**src/rtl/pong_pkg.sv**
```systemverilog
// Shared types and defaults for the Pong timing blocks.
package pong_pkg;

  typedef enum logic [1:0] {
    ST_IDLE    = 2'd0,
    ST_RUN     = 2'd1,
    ST_PAUSED  = 2'd2,
    ST_EXPIRED = 2'd3
  } state_t;

  // Default frame-tick timer geometry: serve delay of 10 frame strobes.
  localparam int DEFAULT_CNT_SIZE = 4;
  localparam int DEFAULT_RELOAD   = 9;

endpackage

```
**src/rtl/dec_cnt_core.sv**
```systemverilog
// Down-counter datapath: load with clamp to the terminal value, reload, guarded decrement.
module dec_cnt_core #(
  parameter int CNT_SIZE = 4,
  parameter int MIN_CNT  = 0,
  parameter int INIT_VAL = 9
) (
  input  logic                clk,
  input  logic                rst,
  input  logic                load,
  input  logic [CNT_SIZE-1:0] load_val,
  input  logic                reload,
  input  logic [CNT_SIZE-1:0] reload_val,
  input  logic                dec,
  output logic [CNT_SIZE-1:0] cnt,
  output logic                zero_hit,
  output logic [CNT_SIZE-1:0] load_clamped
);

  localparam logic [CNT_SIZE-1:0] MIN_V  = CNT_SIZE'(MIN_CNT);
  localparam logic [CNT_SIZE-1:0] INIT_V = CNT_SIZE'(INIT_VAL);

  // With a zero floor nothing can sit below it, so skip the compare entirely.
  generate
    if (MIN_CNT == 0) begin : g_no_clamp
      assign load_clamped = load_val;
    end else begin : g_clamp
      assign load_clamped = (load_val < MIN_V) ? MIN_V : load_val;
    end
  endgenerate

  assign zero_hit = (cnt == MIN_V);

  always_ff @(posedge clk) begin
    if (rst) begin
      cnt <= INIT_V;
    end else if (load) begin
      cnt <= load_clamped;
    end else if (reload) begin
      cnt <= reload_val;
    end else if (dec && !zero_hit) begin
      cnt <= cnt - 1'b1;
    end
  end

endmodule

```
**src/rtl/contador_descendente_recarga.sv**
```systemverilog
// Loadable down-counting timer with one-shot/auto-reload modes and a terminal-count pulse.
//
// state      | meaning
// ST_IDLE    | loaded or reset, counter holds, waiting for start
// ST_RUN     | counter decrements on each en tick
// ST_PAUSED  | counter frozen until start resumes
// ST_EXPIRED | one-shot finished, cnt parked at MIN_CNT
module contador_descendente_recarga
  import pong_pkg::*;
#(
  parameter int CNT_SIZE       = DEFAULT_CNT_SIZE,
  parameter int MIN_CNT        = 0,
  parameter int RELOAD_DEFAULT = DEFAULT_RELOAD
) (
  input  logic                clk,
  input  logic                rst,
  input  logic                load,
  input  logic [CNT_SIZE-1:0] load_val,
  input  logic                start,
  input  logic                pause,
  input  logic                auto_reload,
  input  logic                en,
  output logic [CNT_SIZE-1:0] cnt,
  output logic                zero_hit,
  output logic                done,
  output logic                busy
);

  localparam logic [CNT_SIZE-1:0] RELOAD_INIT = CNT_SIZE'(RELOAD_DEFAULT);

  state_t              state, state_nxt;
  logic [CNT_SIZE-1:0] reload_reg;
  logic [CNT_SIZE-1:0] load_clamped;
  logic                run_tick, term_tick, dec_go, reload_go, busy_nxt;

  dec_cnt_core #(
    .CNT_SIZE (CNT_SIZE),
    .MIN_CNT  (MIN_CNT),
    .INIT_VAL (RELOAD_DEFAULT)
  ) u_core (
    .clk          (clk),
    .rst          (rst),
    .load         (load),
    .load_val     (load_val),
    .reload       (reload_go),
    .reload_val   (reload_reg),
    .dec          (dec_go),
    .cnt          (cnt),
    .zero_hit     (zero_hit),
    .load_clamped (load_clamped)
  );

  always_ff @(posedge clk) begin
    if (rst) begin
      state      <= ST_IDLE;
      reload_reg <= RELOAD_INIT;
      done       <= 1'b0;
      busy       <= 1'b0;
    end else begin
      state <= state_nxt;
      if (load) reload_reg <= load_clamped;
      done  <= term_tick;
      busy  <= busy_nxt;
    end
  end

  // A start that has nothing to do (already running) lets pause/en through.
  always_comb begin
    state_nxt = state;
    if (load) begin
      state_nxt = ST_IDLE;
    end else if (start && state != ST_RUN) begin
      state_nxt = ST_RUN;
    end else if (pause && state == ST_RUN) begin
      state_nxt = ST_PAUSED;
    end else if (en && state == ST_RUN && zero_hit && !auto_reload) begin
      state_nxt = ST_EXPIRED;
    end
  end

  always_comb begin
    run_tick  = !load && !pause && en && (state == ST_RUN);
    term_tick = run_tick && zero_hit;
    dec_go    = run_tick && !zero_hit;
    reload_go = !load && ((start && state == ST_EXPIRED) || (term_tick && auto_reload));
    busy_nxt  = (state_nxt == ST_RUN) || (state_nxt == ST_PAUSED);
  end

endmodule

```
**config.mk**
```make
export PLATFORM = ihp-sg13g2
export DESIGN_NAME = contador_descendente_recarga
export DESIGN_NICKNAME = d
export VERILOG_FILES = /design/src/rtl/pong_pkg.sv /design/src/rtl/dec_cnt_core.sv /design/src/rtl/contador_descendente_recarga.sv
export SDC_FILE = /design/constraint.sdc
export NUM_CORES = 1
export LEC_CHECK = 0
export BUFFER_PORTS_ARGS = -buffer_cell sg13g2_buf_2
export CORE_AREA = 25 25 88 91
export CTS_BUF_LIST = sg13g2_buf_4
export DETAILED_ROUTE_END_ITERATION = 10
export DIE_AREA = 0 0 113 116
export GPL_ROUTABILITY_DRIVEN = 0
export HOLD_SLACK_MARGIN = 0.02
export PLACE_DENSITY = 0.64
export SLEW_MARGIN = 20
export SYNTH_ARGS = -nofsm -noshare
export SYNTH_HDL_FRONTEND = slang
export SYNTH_HIERARCHICAL = 1
export SYNTH_SLANG_ARGS = --single-unit
```
**constraint.sdc**
```tcl
create_clock -name clk -period 2.15 [get_ports clk]
set_clock_uncertainty 0.05 [all_clocks]
set_input_delay 0.215 -clock clk [delete_from_list [all_inputs] [get_ports clk]]
set_output_delay 0.215 -clock clk [all_outputs]
set_load 0.1 [all_outputs]
```
# Word level (Yosys, flattened, before mapping)
# Index checks and enable logic that the tools add are counted.
word_totals:
  input_bits: 11
  elab_cells: 40
  out_inout_bits: 7
  mem_bits_ro: 0
  latch_bits: 0
  memories: 0
  regBits: 12
  mem_bits_rw: 0
op_classes:
  bitwise_logic: 0
  shifts: 0
  magnitude_cmp: 0
  muxes: 7
  eq_ne: 5
  n_reduce_logical: 22
  div_mod_pow: 0
  add_sub_neg: 1
  mul: 0
op_table:
  columns: ["cell", "n"]
  rows:
  - ["$logic_and 1x1->1", 14]
  - ["$mux 4", 3]
  - ["$mux 2", 4]
  - ["$eq 2x1->1 const B", 2]
  - ["$eq 2x2->1 const B", 2]
  - ["$logic_not 1->1", 4]
  - ["$logic_not 4->1", 1]
  - ["$sub 4x1->4 const B", 1]
  - ["$reduce_bool 3->1", 1]
  - ["$logic_or 1x1->1", 2]
  - ["$ne 2x1->1 const B", 1]

# Depth between registers and ports, before layout
logic_depth:
  depth_word: 10
  mapped_depth: 8

# By module
# The synthesis kept the hierarchy.
by_module_without_submodules:
  columns: ["mod", "cells_each", "area_per_inst_um2", "seq_area_each_um2", "n_inst"]
  rows:
  - ["contador_descendente_recarga", 40, 714.9, 391.9, 1]
  - ["dec_cnt_core", 46, 586.0, 196.0, 1]

# Least setup slack after synthesis
# OpenSTA, ideal clock, no wires.
synth_timing:
  path_type: "flip-flop to flip-flop"
  startpoint: "reg u_core.cnt[0]"
  endpoint: "reg u_core.cnt[0]"
  required_time_ns: 1.979
  stages_incl_launch_ff: 9
  t_arrival_ns: 1.898
  path_buffers: 0
  setup_slack_ns: 0.081
  setup_ns: 0.121
  cell_sequence: "dfrbpq_1 > or4_1 > inv_1 > nand4_1 > a21oi_1 > or2_2 > a21oi_2 > and2_1 > or3_1"
synth_via:
  elab_chain_cells: 7
  elab_cells_between_ends: 13
synth_rtl:
  columns: ["item", "line", "source"]
  rows:
  - ["start, declared", "dec_cnt_core.sv:14", "output logic [CNT_SIZE-1:0] cnt,"]
  - ["start signal, assigned", "dec_cnt_core.sv:37", "cnt <= load_clamped;"]
  - ["start signal, assigned", "dec_cnt_core.sv:39", "cnt <= reload_val;"]
  - ["start signal, assigned", "dec_cnt_core.sv:41", "cnt <= cnt - 1'b1;"]
  - ["$logic_not 4->1 *", "dec_cnt_core.sv:31", "assign zero_hit = (cnt == MIN_V);"]
  - ["net zero_hit", "contador_descendente_recarga.sv:24", "output logic zero_hit,"]
  - ["$logic_and 1x1->1 *", "contador_descendente_recarga.sv:83", "term_tick = run_tick && zero_hit;"]
  - ["$logic_and 1x1->1 *", "contador_descendente_recarga.sv:85", "reload_go = !load && ((start && state == ST_EXPIRED) || (term_tick && auto_reload));"]
  - ["$logic_or 1x1->1 *", "contador_descendente_recarga.sv:85", null]
  - ["$logic_and 1x1->1 *", "contador_descendente_recarga.sv:85", null]
  - ["net reload_go", "contador_descendente_recarga.sv:34", "logic run_tick, term_tick, dec_go, reload_go, busy_nxt;"]
  - ["$mux 4", "dec_cnt_core.sv:38", "end else if (reload) begin"]
  - ["$mux 4", "dec_cnt_core.sv:36", "end else if (load) begin"]
# Mark *: on every way through the listed nets, which the timed path passes. The rest lies on a longest branch. The select of a mux whose other input is x is not followed.
# A chain may end at the register's enable or synchronous reset.

# Final worst setup path
layout_timing:
  startpoint: "reg u_core.cnt[0]"
  endpoint: "reg u_core.cnt[2]"
layout_via:
  elab_chain_cells: 7
  elab_cells_between_ends: 13
layout_rtl:
  columns: ["item", "line"]
  rows:
  - ["$logic_not 4->1 *", "dec_cnt_core.sv:31"]
  - ["$logic_and 1x1->1 *", "contador_descendente_recarga.sv:83"]
  - ["$logic_and 1x1->1 *", "contador_descendente_recarga.sv:85"]
  - ["$logic_or 1x1->1 *", "contador_descendente_recarga.sv:85"]
  - ["$logic_and 1x1->1 *", "contador_descendente_recarga.sv:85"]
  - ["net reload_go", "contador_descendente_recarga.sv:34"]
  - ["$mux 4", "dec_cnt_core.sv:38"]
  - ["$mux 4", "dec_cnt_core.sv:36"]
# Marked as above.

==> results_dict.tcl <==
set metrics [dict create \
    total_power_uw 485 \
    detail_route.wirelength_mm 2.41 \
    synth_largest_area_cell "dfrbpq_1" \
    syn_area_um2 1300 \
    power_density_nw_per_um2 311 \
    finalSetupTns_ns 0 \
    clock_latency_ns 0.17 \
    hold_depth 2 \
    rsz0062_at_grt "false" \
    reg2reg_slack_ns 0.67 \
    postCtsSetupBuffers 0 \
    yosysUniqueCellTypes 26 \
    vias 624 \
    cts_tree "built" \
    initial_core_util 0.324 \
    wl_per_cell_um 21.0 \
    drtIter0Drc 39 \
    grt_usage 0.0275 \
    drv_fanout 0 \
    netlist_top_cells_count "dfrbpq_1 (12), nor2b_1 (9), a21oi_1 (8), nor3_1 (6)" \
    cts_resized 0 \
    die_w_um 113 \
    nets 128 \
    worst_setup_path_start_kind "register" \
    max-vdd-ir-drop_uv 1270 \
    cp_num_buf_inv 2 \
    rows 17 \
    htree_levels 1 \
    worstPathCellList "or4_1 > inv_1 > nand4_1 > a21oi_1 > buf_1 > nor2b_1 > a221oi_1 > or2_1 > a21oi_1" \
    required_ns 2.15 \
    routed_via_density 5.43 \
    crit_slowest_cell "dfrbpq_1" \
    holdBufCountCts 0 \
    synthFlopType "dfrbpq_1" \
    drc 0 \
    whs_endpoint "reload_reg[1]" \
    min_period_over_period 0.687 \
    ys_seq_area_frac 0.452 \
    slew_headroom 0.910 \
    r2r.worst_path.cells 9 \
    grt-ovfl-total 0 \
    synth_seq_cells 12 \
    ant_nets 0 \
    cts_root_buf "buf_4" \
    grt_max_degree 9 \
    io_pins 18 \
    r2r-start "u_core/cnt[0]" \
    worstSetupPathType "reg2reg" \
    tightest_slew_ns 0.224 \
    grt_pass1_vias 633 \
    period_minus_slack_ns 1.48 \
    diodes 0 \
    path_common_cell "a21oi_1" \
    max_stage_delay_ns 0.24 \
    worstPathMaxFanout 8 \
    arrival_ns 1.48 \
    dr.pass1.iters 4 \
    cts_buffer_depth 2 \
    cts_sinks 12 \
    cap_violations 0 \
    path_clk_slew_ns 0.05 \
    critPathTopFamily "simple AND/OR/NAND/NOR gates" \
    grt_pass1_wl_mm 4.00 \
    drive_above_1_share 0.200 \
    outcome "finished, final reports clean" \
    hp-class "in2reg" \
    setup_viol 0 \
    final_max_slew_viol_count 0 \
    portBuffers 17 \
    die-area_um2 13100 \
    synthTopCellsByArea "dfrbpq_1 (45%), nor2b_1 (6.3%), a21oi_1 (5.6%), mux2_1 (4.2%), nor3_1 (4.2%)" \
    antenna_found_initial 0 \
    p_leak_nw 156 \
    syn_to_final_growth_pct 19.7 \
    dp_hpwl_mm 2.02 \
    end_kind "register" \
    die_y_um 116 \
    yosysMostFrequentCell "dfrbpq_1" \
    taps 0 \
    fmax_mhz 677 \
    syn_inst 86 \
    min_from "rst" \
    hold_viol 0 \
    cts_made_buffers 3 \
    synth_warnings 4 \
    r2r_end "u_core/cnt[2]" \
    syn_avg_cell_area_um2 15.1 \
    coreArea_um2 4010 \
    synth_top_area_frac 0.452 \
]
-- metal layers --
layer,global-route usage,wire length (um),vias up,share of wire
Metal1,-,-,352,-
Metal2,0.0795,1470,270,0.61
Metal3,0.0350,930,2,0.39
Metal4,0,9,0,0.0037
Metal5,0,0,-,0
-- how the worst max path moves through the flow --
stage / start / end / slack (ns) / depth (start not counted)
finish: u_core/cnt[0] / u_core/cnt[2] / 0.67 / 9
global route: u_core/cnt[0] / u_core/cnt[2] / 0.49 / 9
CTS: u_core/cnt[0] / u_core/cnt[2] / 0.67 / 9
detailed placement: u_core/cnt[0] / u_core/cnt[2] / 0.69 / 9
global placement: u_core/cnt[0] / u_core/cnt[0] / 0.72 / 9
floorplan: u_core/cnt[0] / u_core/cnt[0] / 0.08 / 8
-- final cells by class --
type / instances / area, um^2
Tie cell: 12 / 87.1
Inverter: 5 / 29.0
Clock buffer: 3 / 43.5
Fill cell: 274 / 2450
Sequential cell: 12 / 588
Multi-Input combinational cell: 62 / 626
Timing Repair Buffer: 21 / 183
-- power by group --
group	switching [mW]	internal, mW
combinational	0.0459	0.0257
clock	0.0473	0.0514
sequential	0.00676	0.307
total	0.100	0.384
-- cell usage in the layout, fill, tap and decap left out --
master	netlist	final
nand3_1	1	1
and2_1	3	3
or3_1	1	1
a221oi_1	3	3
nand2_1	3	3
or2_2	1	1
nand4_1	2	2
nor2_1	5	5
nand2b_1	3	3
inv_2	1	1
buf_2	0	17
nand3b_1	2	2
tiehi	2	12
o21ai_1	3	3
nor2b_1	9	9
inv_1	4	4
nor3_1	6	6
buf_1	4	4
xor2_1	1	1
mux2_1	3	3
dfrbpq_1	12	12
or2_1	5	5
buf_4	1	3
a21oi_2	1	1
or4_1	1	1
a22oi_1	1	1
a21oi_1	8	8
-- stage by stage --
stage,cell area [um^2],hold WS [ns],util,setup WS [ns],cells
finish,1560,0.154,0.388,0.674,115
global route,1560,0.160,0.388,0.493,115
CTS,1560,0.151,0.388,0.670,115
detailed placement,1510,0.249,0.377,0.690,112
global placement,1510,0.247,0.377,0.723,112
floorplan,1370,0.218,-,0.0810,96
-- cells by family after synthesis --
group                     Yosys count  share of synthesized area
other                               2                     0.0112
muxes                               3                     0.0418
and+or+nand+nor                    42                      0.298
xor gates and xnor gates            1                     0.0112
buffers and inverters              10                     0.0558
AOI/OAI and AO/OA                  16                      0.130
DFF                                12                      0.452
(Power assumes the default switching activity.)
